### src/rtl/binary_to_bcd_converter.sv
// binary_to_bcd_converter: sequential double-dabble converter, one shift per clock, start/done handshake
module binary_to_bcd_converter #(
   parameter int WIDTH  = 8,
   parameter int DIGITS = 3
) (
   input  logic                  clock,
   input  logic                  reset_N,
   input  logic                  start,
   input  logic [WIDTH-1:0]      bin,
   output logic                  busy,
   output logic                  done,
   output logic [4*DIGITS-1:0]   bcd_out,
   output logic                  overflow
);
   localparam int CW = $clog2(WIDTH + 1);
   localparam int AW = 4 * DIGITS;
   typedef enum logic [1:0] {IDLE, SHIFT, DONE} state_t;
   state_t state, state_nx;
   logic [WIDTH-1:0] sr;
   logic [AW-1:0] acc, adj;
   logic [CW-1:0] cnt;
   logic sticky;
   logic [AW+WIDTH:0] sh;
   logic accept, last;
   assign accept = start && state != SHIFT;
   assign last   = state == SHIFT && cnt == CW'(1);
   always_comb begin
      adj = acc;
      for (int i = 0; i < DIGITS; i++)
         adj[4*i +: 4] = acc[4*i +: 4] >= 4'd5 ? acc[4*i +: 4] + 4'd3 : acc[4*i +: 4];
   end
   // sh[AW+WIDTH] is the bit leaving the top digit; it feeds the sticky overflow
   assign sh = {adj, sr, 1'b0};
   always_ff @(posedge clock or negedge reset_N)
      if (!reset_N) state <= IDLE;
      else          state <= state_nx;
   always_comb begin
      state_nx = state;
      case (state)
         IDLE:    state_nx = start ? SHIFT : IDLE;
         SHIFT:   state_nx = last ? DONE : SHIFT;
         DONE:    state_nx = start ? SHIFT : IDLE;
         default: state_nx = IDLE;
      endcase
   end
   always_comb begin
      busy = state == SHIFT;
      done = state == DONE;
   end
   always_ff @(posedge clock or negedge reset_N)
      if (!reset_N) begin
         sr       <= '0;
         acc      <= '0;
         cnt      <= '0;
         sticky   <= 1'b0;
         bcd_out  <= '0;
         overflow <= 1'b0;
      end else if (accept) begin
         sr     <= bin;
         acc    <= '0;
         cnt    <= CW'(WIDTH);
         sticky <= 1'b0;
      end else if (state == SHIFT) begin
         sr     <= sh[WIDTH-1:0];
         acc    <= sh[AW+WIDTH-1 -: AW];
         cnt    <= cnt - CW'(1);
         sticky <= sticky | sh[AW+WIDTH];
         if (last) begin
            bcd_out  <= sh[AW+WIDTH-1 -: AW];
            overflow <= sticky | sh[AW+WIDTH];
         end
      end
endmodule

### config.mk
export PLATFORM = ihp-sg13g2
export DESIGN_NAME = binary_to_bcd_converter
export DESIGN_NICKNAME = d
export VERILOG_FILES = /design/src/rtl/binary_to_bcd_converter.sv
export SDC_FILE = /design/constraint.sdc
export NUM_CORES = 1
export LEC_CHECK = 0
export BUFFER_PORTS_ARGS = -buffer_cell sg13g2_buf_2
export CORE_UTILIZATION = 55
export CTS_BUF_LIST = sg13g2_buf_8
export DETAILED_ROUTE_END_ITERATION = 10
export GPL_ROUTABILITY_DRIVEN = 0
export GPL_TIMING_DRIVEN = 0
export PLACE_DENSITY = 0.87
export SKIP_LAST_GASP = 1
export SLEW_MARGIN = 20
export SYNTH_ARGS = -nofsm -noshare
export SYNTH_HDL_FRONTEND = slang
export SYNTH_SLANG_ARGS = --single-unit
### constraint.sdc
create_clock -name clock -period 1.5 [get_ports clock]
set_input_delay 0 -clock clock [delete_from_list [all_inputs] [get_ports clock]]
set_output_delay 0 -clock clock [all_outputs]
set_load 0.02 [all_outputs]
# After elaboration in Yosys (flattened, before gate mapping)
# Index checks and enable logic that the tools add are counted.
[totals]
register_bits = 40
inputBits = 11
wordCells = 40
out_inout_bits = 15
[classes]
n_eq_ne = 4
muxes = 14
n_addsub = 4
n_reduce_logical = 6
magnitude_cmp = 3
bitwise = 2
[op_table]
columns = ["operator", "count"]
rows = [
  ["2-to-1 mux 12 bit", 2],
  ["2-to-1 mux 4 bit", 5],
  ["2-to-1 mux 8 bit", 2],
  ["adder 4 x 2 -> 4 bit (second input constant)", 3],
  [">= comparator 4 x 3 -> 1 bit (second input constant)", 3],
  ["equality test 4 x 1 -> 1 bit (second input constant)", 1],
  ["case mux 2 bit (2 select lines)", 1],
  ["subtractor 4 x 1 -> 4 bit (second input constant)", 1],
  ["2-to-1 mux 1 bit", 3],
  ["AND reduction 3 bit", 1],
  ["equality test 2 x 1 -> 1 bit (second input constant)", 1],
  ["equality test 2 bit (second input constant)", 1],
  ["logical AND 1 bit", 2],
  ["zero test 2 bit", 1],
  ["2-to-1 mux 2 bit", 1],
  ["inequality test 2 x 1 -> 1 bit (second input constant)", 1],
  ["nonzero test 2 bit", 1],
  ["OR reduction 2 bit", 1],
  ["inverter 1 bit", 1],
  ["OR 1 bit", 1],
]

# Longest topological paths before layout
# Gate-level depths: netlist of run 1.
[depth]
ltp_word = 5
depth_mapped = 6

# Least setup slack after synthesis of run 1
# Ideal clock, no wire load.
[synth_timing]
kind = "reg-to-reg"
from = "register state[1]"
to = "register acc[0]"
path_stages_with_launch = 6
required_time_ns = 1.371
path_slack_ns = 0.618
t_arrival_ns = 0.753
path_buffers = 2
setup_ns = 0.129
path_cell_list = "dfrbpq_1 > nand2b_2 > inv_2 > buf_2 > buf_1 > o21ai_1"
[synth_lines]
columns = ["element", "line_no", "source"]
rows = [
  ["start: declaration", "18", "state_t state, state_nx;"],
  ["start signal: assignment", "36", "else state <= state_nx;"],
  ["equality test 2 x 1 -> 1 bit", "-", ""],
  ["named net busy", "10", "output logic busy,"],
  ["nonzero test 2 bit (no source line)", "-", ""],
  ["end signal: assignment", "65", "acc <= sh[AW+WIDTH-1 -: AW];"],
  ["end: declaration", "20", "logic [AW-1:0] acc, adj;"],
]
# The timed path passes the listed nets, and every way through them passes these cells.
# A chain may end at the register's enable or synchronous reset.

# Final worst setup path of run 1
[layout_timing]
from = "register state[1]"
to = "output port busy"
[layout_via]
elab_chain_len = 1
[layout_lines]
columns = ["element", "line_no", "source"]
rows = [
  ["equality test 2 x 1 -> 1 bit", "47", "busy = state == SHIFT;"],
  ["end: declaration", "10", ""],
]
# Every way passes these cells.

==> results of run 1 <==
## layout make-up
type                       instances  area (sq um)  share of cell area, %
inverter                          10         56.25                  1.390
multi-input combinational        144          1355                  33.50
timing repair buffer              44         364.7                  9.013
buffer                            12         97.98                  2.422
clock buffer                       9         212.3                  5.247
sequential                        40          1960                  48.43
## state kept, by name (all words and copies together) (netlist names)
signal / count
acc: 12
bcd_out: 12
overflow: 1
sr: 8
state: 2
sticky: 1
cnt: 4
## routing by layer
metal	global-route usage, %	share of wire, %	vias to the layer above
Metal4	0	3.6	0
Metal1	-	-	830
Metal5	0	0	-
Metal2	18.75	53	657
Metal3	9.994	43	42
## final timing paths
path	startpoint	endpoint
max in group asynchronous	reset_N	sr[3]$_DFFE_PN0P_
worst min-delay path	bin[0]	sr[0]$_DFFE_PN0P_
min in group asynchronous	reset_N	cnt[1]$_DFFE_PN0P_
worst max-delay path	state[1]$_DFF_PN0_	busy
worst max register to register	state[1]$_DFF_PN0_	bcd_out[8]$_DFFE_PN0P_
worst min register to register	bcd_out[2]$_DFFE_PN0P_	bcd_out[2]$_DFFE_PN0P_
## through the flow
stage / cells / setup slack, ns / power [mW]
after detailed placement: 250 / 0.3001 / 3.387
final: 259 / 0.2183 / 4.081
after global placement: 231 / 0.4896 / 3.280
after CTS: 259 / 0.2084 / 4.094
after global routing: 259 / 0.1007 / 4.315
after floorplan: 206 / 0.6176 / 2.988
## power groups by stage
stage          Sequential [mW]  Combinational (mW)  Clock [mW]
3_3_place_gp              2.19                1.09           0
5_1_grt                   2.23                1.33       0.747
4_1_cts                   2.19                1.19       0.711
6_report                  2.19                1.19       0.701
2_1_floorplan             2.23               0.757           0
3_5_place_dp              2.20                1.19           0
## synthesized netlist by cell type, types with 6 or more instances
library cell	instances	share of area, %
inv_1	9	1.4
nor2b_1	14	3.7
nand2b_1	8	2.1
mux2_1	9	4.7
buf_1	9	1.9
o21ai_1	35	9.2
a21oi_1	21	5.5
dfrbpq_1	40	56
nor3_1	6	1.6
nor2_1	14	2.9
nand2_1	24	5.0
## critical path: cells and delay by family (launching register included)
family | cells | cell delay [ns]
AND/OR/NAND/NOR | 1 | 0.16
buffers and inverters | 6 | 0.78
flip-flops | 1 | 0.17
## cell usage in the layout (no fill, tap or decap), types with 3 or more instances in the layout
| master | synthesis | layout |
|---|---|---|
| a21oi_1 | 21 | 21 |
| a22oi_1 | 3 | 3 |
| and2_1 | 3 | 3 |
| buf_1 | 9 | 28 |
| buf_2 | 2 | 27 |
| buf_8 | 0 | 9 |
| dfrbpq_1 | 40 | 40 |
| inv_1 | 9 | 9 |
| mux2_1 | 9 | 9 |
| nand2_1 | 24 | 24 |
| nand2b_1 | 8 | 8 |
| nor2_1 | 14 | 14 |
| nor2b_1 | 14 | 14 |
| nor3_1 | 6 | 6 |
| o21ai_1 | 35 | 35 |
| xnor2_1 | 3 | 3 |
## cells by family after synthesis
group                  count (synthesis)  share of synthesized area, %
buffers and inverters                 22                         4.446
AND/OR/NAND/NOR                       72                         17.16
flip-flops                            40                         56.49
XOR/XNOR                               3                         1.255
multiplexers                           9                         4.707
AO/OA/AOI/OAI                         60                         15.95
==> flow_summary.toml, run 1 <==
[clock_network]
cts-resized-gates = 0
cts_setup_buffers = 0
cts_buffer_depth = 2
clk_latency_ns = 0.17
htree_levels = 3
cts_sinks = 40
cts_tree = "built"
ctsHoldBuffers = 0
cts_root_buf = "buf_8"
cts_buffers = 9
clk_pin_slew_ns = 0.03

[pwr]
internal_power_mw = 2.961
cellLeakagePower_nw = 141.9
swShare_pct = 27.44
ir_drop_mv = 7.790
p_comb_share_pct = 29.1
switchingPower_mw = 1.120
power_density_nw_per_um2 = 1009
seqPwrFrac_pct = 53.7
power_frac_clock_pct = 17.2

[synth]
synth.distinct_cells = 21
synth_cells = 206
ys_ff_latch = 40
mappedNetlistNets = 217
yosys_warnings = 1
syn_avg_cell_area_sq_um = 16.84
netlist_area_sq_um = 3469
synth_flop_cell = "dfrbpq_1"
synth.yosys.seq_area_share_pct = 56.49

[die]
die_width_microns = 114.4
tap_cells = 0
die_h_microns = 114.4
io-pin-count = 26
dieArea_sq_um = 13090
start_util_pct = 58.29
core-area_sq_um = 5951
row_count = 20

[worst_setup_path]
path_class = "reg2out"
crit_path_frequent_cell = "buf_1"
crit_path_end_kind = "primary output"
cp_max_fo = 8
worstPathCellList = "nand2b_2 > inv_2 > buf_2 > buf_1 > buf_1 > buf_1 > buf_2"
rr_worst_depth = 6
cpMaxStageDelayCell = "buf_1"
cp_data_arrival_time_ns = 1.28
cp-start-kind = "register"
rrSetupSlack_ns = 0.27
slowest_delay_ns = 0.18
worstPathRequired_ns = 1.50

[worst_hold_path]
hold_class = "in2reg"
whs_path_depth = 3

[cells_and_area]
final_layout_size_suffix_gt1_share_pct = 15.06
fin_nets = 272
fin_util_pct = 67.99
diodes = 0
final_area_sq_um = 4046
syn2layout_area_growth_pct = 16.63
nFillCells = 294

[route]
finalWirelength_mm = 5.807
metal4WireLength_microns = 208
vias_per_cell = 5.903
wl_metal2_mm = 3.085
ant_nets = 0
first_iter_violations = 119
first_pass_iters = 4
num_vias = 1529
drc_errors = 0
routed-wl-metal3_mm = 2.513
wire_per_inst_microns = 22.42

[sta]
skew_ns = 0.003713
period_needed_ns = 1.282
tightestPinTransition_ns = 0.2326
finalHoldViolCount = 0
whs_ns = 0.02182
setup_viol = 0
rsz0062_at_grt = "false"
fmax_mhz = 780.2
drv_fanout = 0
min_period_over_period_pct = 85.45
slew_headroom_pct = 90.72
finalSetupTns_ns = 0
slew_viol_final = 0

[grt]
antenna_found_initial = 0
groute.usage.overall_pct = 6.921
grt_pass1_wl_mm = 9.828
grt_max_degree = 9
grt_pass1_vias = 1641
grt_overflow = 0

[place]
io_buffer_count = 25
place_area_sq_um = 3834
dp_hpwl_mm = 4.443

[status]
outcome = "finished clean"

[run]
maxCapViolCount = 0
(Power assumes the default switching activity.)
==> inputs of run 2 (changes only) <==
==> constraint.sdc (replaced) <==
create_clock -name clock -period 1.5 [get_ports clock]
set_input_delay 0.3 -clock clock [delete_from_list [all_inputs] [get_ports clock]]
set_output_delay 0.3 -clock clock [all_outputs]
set_load 0.02 [all_outputs]
==> flow_summary.toml, run 2 (synthesis gave the netlist of run 1 again) <==
[status]
outcome = "finished clean"

[sta]
rsz0062_at_grt = "false"
drv_fanout = 0
fmax_mhz = 732.6
period_needed_ns = 1.365
finalSetupTns_ns = 0
tightestPinTransition_ns = 0.2330
skew_ns = 0.003807
setup_viol = 0
whs_ns = 0.2792
min_period_over_period_pct = 91.00
slew_viol_final = 0
finalHoldViolCount = 0
slew_headroom_pct = 90.71

[place]
io_buffer_count = 25
dp_cells = 250
dp_hpwl_mm = 4.443

[cells_and_area]
multi_input_area_sq_um = 1355
final-seq-area_sq_um = 1960
syn2layout_area_growth_pct = 17.31
layout_commonest_cell = "dfrbpq_1"
final_layout_size_suffix_gt1_share_pct = 15.71
nFillCells = 292
largest_registers = "acc x12, bcd_out x12, sr x8"
final_cells = 261
most-common-layout-cells = "40 x dfrbpq_1, 35 x o21ai_1, 28 x buf_2, 28 x buf_1, 24 x nand2_1"
fin_nets = 274
diodes = 0

[worst_hold_path]
hold_class = "reg2reg"

[clock_network]
ctsHoldBuffers = 0
clk_pin_slew_ns = 0.03
cts_buffers = 9
cts_tree = "built"
cts_buffer_depth = 2
htree_levels = 3
clk_latency_ns = 0.17
cts_sinks = 40
cts_root_buf = "buf_8"

[die]
io-pin-count = 26
core-area_sq_um = 5951
tap_cells = 0
die_h_microns = 114.4
row_count = 20
start_util_pct = 58.29
dieArea_sq_um = 13090
die_width_microns = 114.4

[worst_setup_path]
crit_path_end_kind = "primary output"
cp_data_arrival_time_ns = 1.07
cp_max_fo = 8
worstPathRequired_ns = 1.20
cp-start-kind = "register"
path_class = "reg2out"

[route]
routed-wl-metal3_mm = 2.485
first_iter_violations = 121
vias_per_cell = 5.912
finalWirelength_mm = 5.817
wire_per_inst_microns = 22.29
first_pass_iters = 4
ant_nets = 0
drc_errors = 0
metal4WireLength_microns = 272
top_layer = "Metal4"
wl_metal2_mm = 3.059
num_vias = 1543

[grt]
grt_pass1_vias = 1641
grt_max_degree = 9
antenna_found_initial = 0
groute.usage.overall_pct = 6.921
grt_pass1_wl_mm = 9.828
grt_overflow = 0

[pwr]
power_density_nw_per_um2 = 1007
cellLeakagePower_nw = 140.8
ir_drop_mv = 7.786
finalPower_mw = 4.100

[run]
maxCapViolCount = 0
==> run 2: cell count changes in the layout (fill, tap and decap cells not counted) <==
cell	before	now
buf_2	27	28
buf_4	1	2
==> run 2: final cells by class <==
class                      instances  area share [%]
sequential                        40           48.15
multi-input combinational        144           33.30
timing repair buffer              46           9.541
clock buffer                       9           5.216
buffer                            12           2.407
inverter                          10           1.382
==> run 2: layer usage <==
layer	vias to the layer above	GRT usage (%)
Metal1	834	-
Metal2	657	18.75
Metal3	52	9.994
Metal4	0	0
Metal5	-	0
==> run 2: report_power, final <==
group	total [mW]	internal, mW	switching (mW)
Sequential	2.19	2.01	0.176
Combinational	1.21	0.529	0.684
Clock	0.696	0.439	0.257
Total	4.10	2.98	1.12
==> run 2: metrics by stage <==
step | utilization [%] | instance area, sq um | setup WS, ns
2_1_floorplan | - | 3469 | 0.5447
3_3_place_gp | 62.10 | 3696 | 0.2875
3_5_place_dp | 64.42 | 3834 | 0.1013
4_1_cts | 68.05 | 4050 | 0.04342
5_1_grt | 68.38 | 4070 | 0.04582
6_report | 68.38 | 4070 | 0.1350
==> run 2: timing repair <==
item	in CTS	in global routing
resized for setup	2	1
endpoints found under the setup margin	1	1
setup buffers	0	2
hold endpoints to repair	0	0
==> run 2: critical path: stages, from the launching register on <==
cell      delay [ns]
dfrbpq_1        0.17
nand2b_2        0.12
inv_2           0.05
buf_2           0.09
buf_2           0.12
buf_1           0.11
buf_4           0.13
buf_2           0.11
==> run 2: path summary, 6_finish.rpt <==
| kind | start | end | slack [ns] | cells after the start |
|---|---|---|---|---|
| worst max-delay path | state[1]$_DFF_PN0_ | busy | 0.13 | 7 |
| max in group asynchronous | reset_N | sr[3]$_DFFE_PN0P_ | 0.52 | 4 |
| worst min-delay path | bcd_out[2]$_DFFE_PN0P_ | bcd_out[2]$_DFFE_PN0P_ | 0.28 | 2 |
| worst min register to register | bcd_out[2]$_DFFE_PN0P_ | bcd_out[2]$_DFFE_PN0P_ | 0.28 | 2 |
| worst max register to register | state[1]$_DFF_PN0_ | bcd_out[8]$_DFFE_PN0P_ | 0.34 | 6 |
| min in group asynchronous | reset_N | cnt[1]$_DFFE_PN0P_ | 0.43 | 2 |
==> inputs of run 3 (changes only) <==
RECOVER_POWER = 50   (was default)
==> flow_summary.toml, run 3 (synthesis gave the netlist of run 1 again) <==
[sta]
min_period_over_period_pct = 91.02
rsz0062_at_grt = "false"
slew_headroom_pct = 90.58
slew_viol_final = 0
finalSetupTns_ns = 0
fmax_mhz = 732.4
setup_viol = 0
period_needed_ns = 1.365
tightestPinTransition_ns = 0.2361
fin_ws_ns = 0.1346
skew_ns = 0.003678
drv_fanout = 0
finalHoldViolCount = 0

[pwr]
swShare_pct = 27.38
ir_drop_mv = 7.784
switchingPower_mw = 1.115
seqPwrFrac_pct = 53.7
p_comb_share_pct = 29.2
power_frac_clock_pct = 17.1
internal_power_mw = 2.959
cellLeakagePower_nw = 140.4
power_density_nw_per_um2 = 1008

[place]
place_area_sq_um = 3834
dp_hpwl_mm = 4.443
pre_cts_slack_ns = 0.1013
io_buffer_count = 25

[cells_and_area]
layout_commonest_cell = "buf_1"
final-seq-area_sq_um = 1960
largest_registers = "acc x12, bcd_out x12, sr x8"
multi_input_area_sq_um = 1355
most-common-layout-cells = "42 x buf_1, 40 x dfrbpq_1, 35 x o21ai_1"
fin_nets = 274
final_layout_size_suffix_gt1_share_pct = 10.34
syn2layout_area_growth_pct = 16.58
final_area_sq_um = 4044
nFillCells = 294
diodes = 0

[route]
vias_per_cell = 5.912
drc_errors = 0
ant_nets = 0
num_vias = 1543
top_layer = "Metal4"
wire_per_inst_microns = 22.25
routed-wl-metal3_mm = 2.495
wl_metal2_mm = 3.099
first_pass_iters = 4
metal4WireLength_microns = 210
first_iter_violations = 102
finalWirelength_mm = 5.806

[clock_network]
cts_sinks = 40
cts_buffer_depth = 2
cts_root_buf = "buf_8"
ctsHoldBuffers = 0
clk_pin_slew_ns = 0.03
cts_buffers = 9
clk_latency_ns = 0.17
htree_levels = 3
cts_tree = "built"

[die]
start_util_pct = 58.29
die_width_microns = 114.4
dieArea_sq_um = 13090
tap_cells = 0
io-pin-count = 26
die_h_microns = 114.4
row_count = 20
core-area_sq_um = 5951

[worst_setup_path]
cp-start-kind = "register"
cp_data_arrival_time_ns = 1.07
path_class = "reg2out"
rrSetupSlack_ns = 0.33
worstPathRequired_ns = 1.20
worstReg2RegStart = "state[1]$_DFF_PN0_"
startpoint = "state[1]$_DFF_PN0_"
cp_max_fo = 8
rr_worst_depth = 6
crit_path_end_kind = "primary output"
endpoint = "busy"
r2r-end = "bcd_out[8]$_DFFE_PN0P_"

[worst_hold_path]
hold_class = "reg2reg"

[grt]
groute.usage.overall_pct = 6.921
grt_pass1_wl_mm = 9.828
antenna_found_initial = 0
grt_max_degree = 9
grt_pass1_vias = 1641
grt_overflow = 0

[status]
outcome = "finished clean"

[run]
maxCapViolCount = 0
-- run 3: layout make-up --
| cell class | count | area share (%) |
|---|---|---|
| Buffer | 12 | 2.423 |
| Clock buffer | 9 | 5.249 |
| Inverter | 10 | 1.391 |
| Multi-Input combinational cell | 144 | 33.51 |
| Sequential cell | 40 | 48.45 |
| Timing Repair Buffer | 46 | 8.973 |
-- run 3: worst max-delay path, cell delays in order, from the launching register on --
cell	delay [ns]
dfrbpq_1	0.17
nand2b_2	0.12
inv_2	0.05
buf_2	0.09
buf_2	0.12
buf_1	0.11
buf_4	0.13
buf_2	0.11
-- run 3: repair_timing --
action                                  CTS  global route
setup buffers                             0             2
resized for setup                         2             1
endpoints found under the setup margin    1             1
-- run 3: power groups by stage --
stage               registers (mW)  logic, mW  clock network (mW)
global route                  2.23       1.34               0.747
global placement              2.19       1.09                   0
detailed placement            2.20       1.19                   0
finish                        2.19       1.19               0.697
floorplan                     2.23      0.757                   0
CTS                           2.19       1.20               0.711
-- run 3: routing by layer --
metal / up-vias / GRT usage, %
Metal2: 666 / 18.75
Metal4: 0 / 0
Metal1: 834 / -
Metal3: 43 / 9.994
Metal5: - / 0
-- run 3: how the worst min path moves through the flow --
stage / end / from / slack, ns / cells past startpoint
after floorplan: sr[2]$_DFFE_PN0P_ / sr[1]$_DFFE_PN0P_ / 0.26 / 2
after global placement: sr[4]$_DFFE_PN0P_ / sr[3]$_DFFE_PN0P_ / 0.27 / 2
after detailed placement: sr[2]$_DFFE_PN0P_ / sr[1]$_DFFE_PN0P_ / 0.27 / 2
after CTS: sr[7]$_DFFE_PN0P_ / sr[6]$_DFFE_PN0P_ / 0.28 / 2
after global routing: bcd_out[1]$_DFFE_PN0P_ / bcd_out[1]$_DFFE_PN0P_ / 0.30 / 2
final: bcd_out[2]$_DFFE_PN0P_ / bcd_out[2]$_DFFE_PN0P_ / 0.28 / 2
-- run 3: metrics by stage --
stage | util (%) | total power [mW] | hold WS [ns] | cells
CTS | 68.05 | 4.100 | 0.2833 | 259
finish | 67.96 | 4.075 | 0.2774 | 261
floorplan | - | 2.988 | 0.2605 | 206
global route | 67.96 | 4.317 | 0.2990 | 261
global placement | 62.10 | 3.280 | 0.2651 | 231
detailed placement | 64.42 | 3.387 | 0.2706 | 250
